File: src/rtl/clock_gen_pkg.sv
// Shared constants, state encoding and ratio clamp for the clock_gen divider.
package clock_gen_pkg;

    localparam int CG_DIV_W       = 16;
    localparam int CG_DEFAULT_DIV = 10;
    localparam int MIN_DIV        = 2;

    typedef enum logic {
        ST_IDLE = 1'b0,
        ST_RUN  = 1'b1
    } state_t;

    // Ratios of 0 or 1 cannot form a high and a low phase, so they become 2.
    function automatic logic [31:0] clamp_div(input logic [31:0] n);
        return (n < 32'(MIN_DIV)) ? 32'(MIN_DIV) : n;
    endfunction

endpackage

File: src/rtl/clock_gen_ratio_reg.sv
// Pending/active divide-ratio registers. A load is held as pending and only
// becomes active when the top signals a period boundary (wrap or start).
module clock_gen_ratio_reg
    import clock_gen_pkg::*;
#(
    parameter int DIV_W       = CG_DIV_W,
    parameter int DEFAULT_DIV = CG_DEFAULT_DIV
) (
    input  logic             clk_i,
    input  logic             rst_i,
    input  logic             div_load_i,
    input  logic [DIV_W-1:0] div_i,
    input  logic             swap_i,
    output logic [DIV_W-1:0] active_o
);

    logic [DIV_W-1:0] pending_q, pending_d;
    logic [DIV_W-1:0] active_q, active_d;
    logic             pendingValid_q, pendingValid_d;
    logic [DIV_W-1:0] divClamped;

    assign divClamped = DIV_W'(clamp_div(32'(div_i)));

    // Swap in the pending ratio at a boundary; a load in the same cycle stays pending.
    always_comb begin
        active_d       = active_q;
        pending_d      = pending_q;
        pendingValid_d = pendingValid_q;
        if (swap_i && pendingValid_q) begin
            active_d       = pending_q;
            pendingValid_d = 1'b0;
        end
        if (div_load_i) begin
            pending_d      = divClamped;
            pendingValid_d = 1'b1;
        end
    end

    // Ratio state registers, reset to the default ratio with nothing pending.
    always_ff @(posedge clk_i) begin
        if (rst_i) begin
            active_q       <= DIV_W'(DEFAULT_DIV);
            pending_q      <= DIV_W'(DEFAULT_DIV);
            pendingValid_q <= 1'b0;
        end else begin
            active_q       <= active_d;
            pending_q      <= pending_d;
            pendingValid_q <= pendingValid_d;
        end
    end

    assign active_o = active_q;

endmodule

File: src/rtl/clock_gen.sv
// Programmable clock divider: registered divided clock, rising-edge tick and
// running flag, all produced in the clk domain from a 0..N-1 period counter.
module clock_gen
    import clock_gen_pkg::*;
#(
    parameter int DIV_W       = CG_DIV_W,
    parameter int DEFAULT_DIV = CG_DEFAULT_DIV
) (
    input  logic             clk,
    input  logic             rst,
    input  logic             en,
    input  logic [DIV_W-1:0] div,
    input  logic             div_load,
    output logic             clk_out,
    output logic             tick,
    output logic             running
);

    state_t           state_q, state_d;
    logic [DIV_W-1:0] cnt_q, cnt_d;
    logic             clkOut_q, clkOut_d;
    logic             tick_q, tick_d;
    logic             swapRatio;
    logic [DIV_W-1:0] activeDiv;
    logic [DIV_W-1:0] halfN;
    logic [DIV_W-1:0] cntNext;
    logic             lastCnt;

    clock_gen_ratio_reg #(
        .DIV_W       (DIV_W),
        .DEFAULT_DIV (DEFAULT_DIV)
    ) u_ratio (
        .clk_i      (clk),
        .rst_i      (rst),
        .div_load_i (div_load),
        .div_i      (div),
        .swap_i     (swapRatio),
        .active_o   (activeDiv)
    );

    assign halfN   = activeDiv >> 1;
    assign cntNext = cnt_q + DIV_W'(1);
    assign lastCnt = (cnt_q == activeDiv - DIV_W'(1));

    // Next-state logic: start, count, wrap-or-stop; clk_out follows the next count.
    always_comb begin
        state_d   = state_q;
        cnt_d     = cnt_q;
        clkOut_d  = clkOut_q;
        tick_d    = 1'b0;
        swapRatio = 1'b0;
        case (state_q)
            ST_IDLE: begin
                cnt_d    = '0;
                clkOut_d = 1'b0;
                if (en) begin
                    state_d   = ST_RUN;
                    clkOut_d  = 1'b1;
                    tick_d    = 1'b1;
                    swapRatio = 1'b1;
                end
            end
            ST_RUN: begin
                if (lastCnt) begin
                    swapRatio = 1'b1;
                    cnt_d     = '0;
                    if (en) begin
                        clkOut_d = 1'b1;
                        tick_d   = 1'b1;
                    end else begin
                        state_d  = ST_IDLE;
                        clkOut_d = 1'b0;
                    end
                end else begin
                    cnt_d    = cntNext;
                    clkOut_d = (cntNext < halfN);
                end
            end
            default: begin
                state_d  = ST_IDLE;
                cnt_d    = '0;
                clkOut_d = 1'b0;
            end
        endcase
    end

    // State and output registers; reset wins over everything else.
    always_ff @(posedge clk) begin
        if (rst) begin
            state_q  <= ST_IDLE;
            cnt_q    <= '0;
            clkOut_q <= 1'b0;
            tick_q   <= 1'b0;
        end else begin
            state_q  <= state_d;
            cnt_q    <= cnt_d;
            clkOut_q <= clkOut_d;
            tick_q   <= tick_d;
        end
    end

    assign clk_out = clkOut_q;
    assign tick    = tick_q;
    assign running = (state_q == ST_RUN);

endmodule

File: config.mk
export PLATFORM = asap7
export DESIGN_NAME = clock_gen
export DESIGN_NICKNAME = d
export VERILOG_FILES = /design/src/rtl/clock_gen_pkg.sv /design/src/rtl/clock_gen_ratio_reg.sv /design/src/rtl/clock_gen.sv
export SDC_FILE = /design/constraint.sdc
export NUM_CORES = 1
export LEC_CHECK = 0
export BUFFER_PORTS_ARGS = -buffer_cell BUFx2_ASAP7_75t_R
export CORE_MARGIN = 2
export CORE_UTILIZATION = 30
export CORNER = WC
export DETAILED_ROUTE_END_ITERATION = 10
export GPL_TIMING_DRIVEN = 0
export HOLD_SLACK_MARGIN = 3.0
export SETUP_SLACK_MARGIN = 50.0
export SLEW_MARGIN = 0
export SYNTH_ARGS = -nofsm -noshare
export SYNTH_HDL_FRONTEND = slang
export SYNTH_SLANG_ARGS = --single-unit
export TNS_END_PERCENT = 100
File: constraint.sdc
# times in ps, capacitances in fF
create_clock -name clk -period 560 [get_ports clk]
set_input_delay 112 -clock clk [delete_from_list [all_inputs] [get_ports clk]]
set_output_delay 112 -clock clk [all_outputs]
set_load 10 [all_outputs]
==> results of run 1 <==
==> registers in the layout, indices dropped and copies added, names as in the netlist <==
| signal | count |
|---|---|
| u_ratio.pending_q | 16 |
| u_ratio.active_o | 16 |
| cnt_q | 16 |
| clk_out | 1 |
| running | 1 |
| u_ratio.pendingValid_q | 1 |
| tick | 1 |
==> critical path, stage by stage (launching register included) <==
cell	delay, ps
DFFHQNx1	87
BUFx6f	29
AND4x2	61
BUFx3	39
AND3x1	41
XNOR2x2	54
AND3x1	33
AND3x1	35
BUFx6f	34
AOI21x1	41
BUFx3	47
OA211x2	41
BUFx6f	23
==> layer usage <==
| metal | track usage | part of all wire |
|---|---|---|
| M2 | 0.0944 | 0.40 |
| M3 | 0.0943 | 0.52 |
| M4 | 0.0168 | 0.072 |
| M5 | 0.00809 | 0.014 |
| M6 | 0 | 0 |
| M7 | 0 | 0 |
==> layout by cell type, fill, tap and decap left out, types with 2 or more instances in the layout <==
cell / synthesis / final
OA221x2: 2 / 2
AND4x1: 9 / 7
AO211x2: 16 / 16
AOI221x1: 3 / 3
AO21x1: 12 / 12
BUFx2: 47 / 79
AND2x2: 16 / 9
DFFHQNx1: 52 / 52
NAND3x1: 4 / 4
OR3x1: 18 / 17
AND3x1: 20 / 20
XNOR2x2: 13 / 13
NAND2x1: 29 / 29
OA211x2: 35 / 35
OA21x2: 11 / 11
BUFx4: 0 / 5
AND4x2: 1 / 3
AOI21x1: 7 / 7
XOR2x2: 14 / 14
OR2x2: 7 / 7
INVx1: 48 / 48
OR5x1: 4 / 4
OAI21x1: 6 / 6
BUFx3: 4 / 24
AO22x1: 4 / 4
OAI22x1: 2 / 2
OR4x1: 13 / 13
AND2x4: 0 / 7
NOR3x1: 7 / 7
BUFx6f: 10 / 25
AO221x1: 2 / 2
OA31x2: 5 / 5
NOR2x1: 11 / 10
==> final timing paths <==
path	slack [ps]	endpoint	startpoint	cells after the start
worst max-delay path	-23	u_ratio.active_o[12]	u_ratio.active_o[1]	12
worst min-delay path	44	running	rst	2
worst max register to register	-23	u_ratio.active_o[12]	u_ratio.active_o[1]	12
worst min register to register	94	u_ratio.pendingValid_q	u_ratio.pendingValid_q	1
==> power by group <==
part | internal [W] | total, W | switching [W]
combinational | 0.0000233 | 0.0000431 | 0.0000189
clock | 0.0000290 | 0.0000594 | 0.0000303
sequential | 0.0000901 | 0.0000927 | 0.00000247
==> cell type report <==
cell class	instances	area, um2	area share
tap	100	2.92	0.0435
sequential	52	15.2	0.226
clock inverter	1	0.102	0.00152
buffer	63	6.28	0.0937
timing repair buffer	65	5.41	0.0807
multi-input combinational	278	34.1	0.508
inverter	48	2.10	0.0313
clock buffer	7	1.02	0.0152
==> what timing repair did <==
item	CTS	global route
setup buffers	35	4
gates cloned	4	0
setup endpoints to repair	34	34
pin swaps	15	11
gates resized for setup	29	6
endpoints found under the hold margin	0	0
==> through the flow <==
step                      utilization  setup WS [ps]  TNS [ps]  total power (W)
after CTS                       0.362          -21.5      -239         0.000196
after global routing            0.365          -38.6      -708         0.000201
after global placement          0.335          -84.6     -1176         0.000135
final                           0.365          -22.7      -281         0.000195
after detailed placement        0.335          -95.8     -1273         0.000135
after floorplan                     -          -27.5      -220         0.000129
==> logic make-up (layout without fill, tap and decap cells) <==
family	Yosys count	count (layout)	share of synthesized area
flops	52	52	0.269
buf+inv	111	184	0.134
compound gates	110	110	0.276
xor+xnor	28	28	0.0800
simple gates	140	140	0.241
==> impl_metrics.yaml, run 1 <==
status:
  status: "complete, but fails checks"
  violations: "setup timing"
synthesis:
  syn-cell-area_um2: 56.3
  synth_ff_type: "DFFHQNx1"
  synth.largest_area_cell: "DFFHQNx1"
  yosys-top-cells-count: "52 x DFFHQNx1, 48 x INVx1, 47 x BUFx2"
  synth_seq_cells: 52
  synth-seq-area-share: 0.269
  syn_avg_cell_area_um2: 0.128
  ys_top_cells_by_area: "DFFHQNx1 27%, OA211x2 7.3%, AO211x2 6.6%"
  syn-num-nets: 461
  synth_cells: 441
  yosys.area.top_type_share: 0.269
  synthMostInstantiatedCell: "DFFHQNx1"
  synth_cell_types: 39
  yosysWarningCount: 1
  ys_async_sr_fraction: 0
clock_network:
  htreeDepth: 2
  cts_buffers: 5
  cts_sinks: 52
  clk_latency_ps: 89
  clk_pin_slew_ps: 47
  ctsHoldBuffers: 0
  clockRootBuffer: "BUFx4"
  clock_path_buffers: 2
  cts_tree: "built"
job:
  drv_cap: 0
route:
  ant_nets: 0
  num_vias: 4073
  wl_m4_um: 84
  drc: 0
  first_pass_iters: 4
  m2Wirelength_um: 459
  wl_per_cell_um: 1.89
  vias_per_cell: 6.63
  dr_wl_m3_um: 601
  wl_um: 1160
  drt_iter0_drc: 60
floorplanning:
  dieArea_um2: 313
  die_h_um: 17.7
  core_area_um2: 184
  row_count: 50
  initial_utilization: 0.306
  ios: 23
  dieWidth_um: 17.7
layout:
  num_antenna_cells: 0
  nets: 533
  syn2layout_area_growth_pct: 19.1
  layout-drive-gt1-share: 0.510
  fillCellCount: 875
  stdcell_count: 614
  final_area_um2: 67.1
placed_design:
  place_area_um2: 61.5
  gp_congestion: 0.537
  dp_hpwl_um: 837
  numPortBuffers: 22
  dp_cells: 563
timing:
  post-route-period-util: 1.04
  maxSlewViolCount: 0
  tightestPinTransition_ps: 99.5
  fin_crit_ps: 583
  whs_ps: 43.8
  clock.fmax_mhz: 1720
  max_slew_margin: 0.689
  hold_viol: 0
  rsz0062_at_grt: "yes"
  fin_ws_ps: -22.7
  setup_viol: 22
  fin_skew_ps: 6.85
grt:
  grt_max_degree: 17
  grt_usage: 0.0443
  grt_overflow_total: 0
  grt_pass1_vias: 3793
  grt_pass1_wl_um: 1860
pwr:
  power_density_nw_per_um2: 2910
  cellLeakagePower_nw: 980
  vdd_ir_drop_max_mv: 1.03
setup_path:
  crit_type: "flop to flop"
  cp_max_fo: 5
  crit_path_start_kind: "flop"
  endpoint_kind: "flop"
  arrival_ps: 655
  required_ps: 633
worst_hold_path:
  hp-class: "input port to flop"
(Power assumes the default switching activity.)
==> run 2: changes to the inputs <==
clock period = 599 ps   (was 560 ps; I/O delays follow)
==> run 2 against run 1 <==
The run now ends clean. Clock skew down 0.085 ps. Sequential share of layout area up 0.17 points. Non-clock buffer count down 4. First-iteration DRC count up 100%. Combinational power down 7.2%. Global-route usage down 0.26 points. Sequential power down 6.3%. Utilization down 0.28 points. Clock power down 19%. Maximum frequency down 0.13%. Power down 10%. Critical path type unchanged. Critical endpoint is now u_ratio.active_o[14]. Largest power group unchanged.
==> impl_metrics.yaml, run 2 (synthesized netlist as in run 1, its figures left out) <==
pwr:
  p_clk_frac: 0.275
  p_sw_frac: 0.271
  internal-power_w: 0.000127
  cellLeakagePower_nw: 972
  power_density_nw_per_um2: 2630
  vdd_ir_drop_max_mv: 0.859
  seqPwrFrac: 0.496
  power_frac_comb: 0.228
  p_switching_w: 0.0000475
placed_design:
  dp_cells: 563
  dp_hpwl_um: 828
  gp_congestion: 0.539
  numPortBuffers: 22
timing:
  fin_skew_ps: 6.76
  rsz0062_at_grt: "yes"
  max_slew_margin: 0.666
  whs_ps: 52.4
  maxSlewViolCount: 0
  clock.fmax_mhz: 1710
  setup_viol: 0
  hold_viol: 0
  tightestPinTransition_ps: 107
  post-route-period-util: 0.974
  fin_crit_ps: 583
job:
  drv_cap: 0
setup_path:
  crit_slowest_cell: "DFFHQNx1"
  cp_max_fo: 9
  arrival_ps: 654
  path_common_cell: "BUFx6f"
  required_ps: 670
  rrSetupSlack_ps: 16
  endpoint_kind: "flop"
  crit_type: "flop to flop"
  critPathMaxStageDelay_ps: 88
  path_cells: "BUFx6f > AND4x2 > AND4x1 > XNOR2x2 > OA211x2 > AND3x1 > BUFx6f > AOI21x1 > BUFx6f > OA211x2 > BUFx6f"
  crit_path_start_kind: "flop"
floorplanning:
  row_count: 50
  core_area_um2: 184
  dieWidth_um: 17.7
  dieArea_um2: 313
  initial_utilization: 0.306
  die_h_um: 17.7
  ios: 23
grt:
  grt_usage: 0.0417
  grt_pass1_wl_um: 1750
  grt_max_degree: 17
  grt_pass1_vias: 3684
  grt_overflow_total: 0
route:
  wl_um: 1120
  drc: 0
  vias_per_cell: 6.50
  dr_wl_m3_um: 574
  m2Wirelength_um: 462
  ant_nets: 0
  first_pass_iters: 4
  drt_iter0_drc: 121
  num_vias: 3968
  wl_m4_um: 71
  wl_per_cell_um: 1.84
layout:
  nets: 529
  layout-drive-gt1-share: 0.506
  final_cell_mix: "76 x BUFx2, 52 x DFFHQNx1, 48 x INVx1"
  final_common_cell: "BUFx2"
  num_antenna_cells: 0
  fin_util: 0.362
  syn2layout_area_growth_pct: 18.2
  stdcell_count: 610
clock_network:
  clockRootBuffer: "BUFx4"
  htreeDepth: 2
  clk_latency_ps: 89
  cts_sinks: 52
  cts_tree: "built"
  clock_path_buffers: 2
  cts_buffers: 5
  clk_pin_slew_ps: 45
worst_hold_path:
  hp-class: "input port to flop"
status:
  status: "complete, no violations"
==> run 2: cell types whose count changed in the layout (fill, tap and decap cells not counted), sizes merged <==
| cell | change |
|---|---|
| BUF | -4 |
==> run 2: power groups by stage <==
stage	combinational (W)	sequential, W	clock, W
2_1_floorplan	0.0000298	0.0000902	0
3_3_place_gp	0.0000349	0.0000906	0
3_5_place_dp	0.0000351	0.0000907	0
4_1_cts	0.0000379	0.0000869	0.0000494
5_1_grt	0.0000418	0.0000871	0.0000522
6_report	0.0000400	0.0000869	0.0000482
==> run 2: metrics by stage <==
stage / TNS, ps / instance area, um2 / total power, W / setup WS, ps
finish: 0 / 66.6 / 0.000175 / 15.6
floorplan: 0 / 56.4 / 0.000120 / 10.2
global route: -7.85 / 66.6 / 0.000181 / -2.58
global placement: -460 / 60.9 / 0.000125 / -47.7
detailed placement: -580 / 60.9 / 0.000126 / -55.5
CTS: 0 / 64.7 / 0.000174 / 12.3
==> run 2: final timing paths <==
kind,from,end,cells past startpoint
setup / recovery,u_ratio.active_o[8],u_ratio.active_o[14],11
hold / removal,rst,running,2
setup reg to reg,u_ratio.active_o[8],u_ratio.active_o[14],11
hold reg to reg,u_ratio.pendingValid_q,u_ratio.pendingValid_q,1
==> run 2: per-layer routing <==
metal	global-route usage	part of all wire
M2	0.0903	0.41
M6	0	0
M3	0.0874	0.51
M4	0.0129	0.063
M5	0.0107	0.014
M7	0	0
==> run 2: layout make-up <==
class                           instances  area (um2)
Inverter                               48        2.10
Timing Repair Buffer                   61        4.99
Clock buffer                            7       0.831
Multi-Input combinational cell        278        34.1
Sequential cell                        52        15.2
Clock inverter                          1       0.117
Tap cell                              100        2.92
Buffer                                 63        6.30
Fill cell                             845         117
==> run 2: what timing repair did <==
item | 4_1_cts | 5_1_grt
pin swaps | 12 | 11
endpoints found under the setup margin | 28 | 33
gates resized for setup | 26 | 23
endpoints found under the hold margin | 0 | 0
cloned | 2 | 1
hold buffers | 0 | 0
setup buffers | 25 | 11
==> run 2: critical path, delay by kind of cell (launching register included) <==
kind,cells,cell delay [ps]
simple gates,3,146
buf+inv,4,137
compound gates,3,135
flops,1,88
xor+xnor,1,55
==> run 3: changes to the inputs <==
CORE_UTILIZATION = 35   (was 30)
CTS_CLUSTER_SIZE = 20   (was not set)
==> run 3 against run 2 <==
Clock power fell by 17%. Clock skew is 0.73 ps lower. Register-to-register slack worse by 2 ps. Utilization increased by 5.7 points. Wire length down 0.53%. Sequential power about the same. First-iteration DRC count is 35% lower. Final cell count shrank 2.3%. Critical path depth grew 2. Non-clock buffer count down 5. Die area shrank 11%. Sequential share of layout area up 0.37 points. Largest cell class unchanged. Largest power group unchanged.
==> impl_metrics.yaml, run 3 (synthesized netlist as in run 1, its figures left out) <==
worst_hold_path:
  hp-class: "input port to flop"
  hold_path_depth: 2
  hold_path_startpoint: "rst"
  min_to: "running"
clock_network:
  cts_sinks: 52
  clockRootBuffer: "BUFx4"
  clock_path_buffers: 2
  ctsHoldBuffers: 0
  clk_pin_slew_ps: 44
  clk_latency_ps: 88
  htreeDepth: 2
  cts_buffers: 5
  cts_tree: "built"
pwr:
  power_density_nw_per_um2: 2530
  vdd_ir_drop_max_mv: 0.946
  cellLeakagePower_nw: 951
  p_total_w: 0.000166
route:
  m2Wirelength_um: 467
  wl_m4_um: 76
  first_pass_iters: 3
  vias_per_cell: 6.66
  ant_nets: 0
  wl_um: 1120
  num_vias: 3968
  drt_iter0_drc: 79
  dr.max_layer_used: "M5"
  dr_wl_m3_um: 561
  drc: 0
  wl_per_cell_um: 1.88
timing:
  fin_crit_ps: 586
  rsz0062_at_grt: "yes"
  setup_viol: 0
  maxSlewViolCount: 0
  fin_skew_ps: 6.03
  max_slew_margin: 0.699
  hold_viol: 0
  fin_ws_ps: 13.5
  clock.fmax_mhz: 1710
  tightestPinTransition_ps: 96.2
  post-route-period-util: 0.978
setup_path:
  arrival_ps: 660
  r2r_start: "u_ratio.active_o[1]"
  crit_type: "flop to flop"
  required_ps: 673
  crit_slowest_cell: "DFFHQNx1"
  rrSetupSlack_ps: 13
  path_common_cell: "BUFx6f"
  critPathMaxStageDelay_ps: 87
  cp_max_fo: 6
  reg2reg_depth: 13
  crit_path_start_kind: "flop"
  worstReg2RegEnd: "u_ratio.active_o[2]"
  endpoint_kind: "flop"
  path_cells: "BUFx6f > AND4x2 > BUFx6f > BUFx2 > AND3x1 > OA21x2 > OA211x2 > AND3x1 > BUFx6f > BUFx3 > AO211x2 > OA211x2 > BUFx2"
layout:
  stdcell_count: 596
  nets: 524
  fin_util: 0.419
  num_antenna_cells: 0
  fillCellCount: 783
  final_common_cell: "BUFx2"
  final_cell_mix: "77 x BUFx2, 52 x DFFHQNx1, 48 x INVx1"
  syn2layout_area_growth_pct: 16.4
  layout-drive-gt1-share: 0.498
floorplanning:
  row_count: 46
  die_h_um: 16.7
  initial_utilization: 0.360
  dieArea_um2: 278
  dieWidth_um: 16.7
  core_area_um2: 156
  ios: 23
grt:
  grt_overflow_total: 0
  grt_pass1_wl_um: 1770
  grt_max_degree: 16
  grt_pass1_vias: 3661
  grt_usage: 0.0481
placed_design:
  gp_congestion: 0.554
  dp_hpwl_um: 832
  dp_cells: 555
  place_ws_ps: -52.1
  numPortBuffers: 22
status:
  status: "complete, no violations"
job:
  drv_cap: 0
[run 3: cell types whose count changed in the layout (fill, tap and decap cells not counted), sizes merged]
| cell | previous run | this run |
|---|---|---|
| INV | 49 | 50 |
| BUF | 131 | 124 |
[run 3: final cells by class]
| class | instances | area [um2] | area share |
|---|---|---|---|
| Tap cell | 92 | 2.68 | 0.0410 |
| Clock buffer | 5 | 0.510 | 0.00779 |
| Sequential cell | 52 | 15.2 | 0.231 |
| Clock inverter | 2 | 0.146 | 0.00223 |
| Timing Repair Buffer | 56 | 4.61 | 0.0703 |
| Buffer | 63 | 6.17 | 0.0941 |
| Multi-Input combinational cell | 278 | 34.1 | 0.521 |
| Inverter | 48 | 2.10 | 0.0320 |
[run 3: stage by stage]
step           instance area [um2]  hold slack, ps  setup TNS [ps]
2_1_floorplan                 56.4            88.0               0
3_3_place_gp                  60.7            92.3            -446
3_5_place_dp                  60.7            93.1            -557
4_1_cts                       64.2            51.2               0
5_1_grt                       65.5            49.0           -22.4
6_report                      65.5            52.4               0
[run 3: power by group]
group	switching (W)	internal [W]	total [W]
logic	0.0000173	0.0000208	0.0000389
registers	0.00000249	0.0000842	0.0000869
clock network	0.0000268	0.0000131	0.0000399
total	0.0000466	0.000118	0.000166
[run 3: how the worst max path moves through the flow]
| stage | from | end | slack (ps) | cells past startpoint |
|---|---|---|---|---|
| after floorplan | u_ratio.active_o[2] | u_ratio.active_o[10] | 10 | 10 |
| after global placement | u_ratio.active_o[3] | u_ratio.active_o[14] | -46 | 10 |
| after detailed placement | u_ratio.active_o[3] | u_ratio.active_o[12] | -52 | 10 |
| after CTS | u_ratio.active_o[1] | u_ratio.active_o[2] | 14 | 12 |
| after global routing | u_ratio.active_o[1] | u_ratio.active_o[9] | -4 | 12 |
| final | u_ratio.active_o[1] | u_ratio.active_o[2] | 13 | 13 |
[run 3: worst max-delay path: cells and delay by family, from the launching register on]
kind | cells | cell delay, ps
AOI/OAI and AO/OA | 4 | 157
buffers and inverters | 6 | 185
DFF | 1 | 87
and+or+nand+nor | 3 | 142
[run 3: what timing repair did]
action | CTS | global route
gates cloned | 3 | 0
setup endpoints to repair | 28 | 33
resized for setup | 29 | 17
setup buffers | 23 | 8
pin swaps | 11 | 17
[run 3: metal layers]
layer  up-vias  track usage
M4          11       0.0182
M5           0      0.00833
M6           0            0
M2        2174        0.105
M3         146        0.101
M7           -            0
M1        1637            -
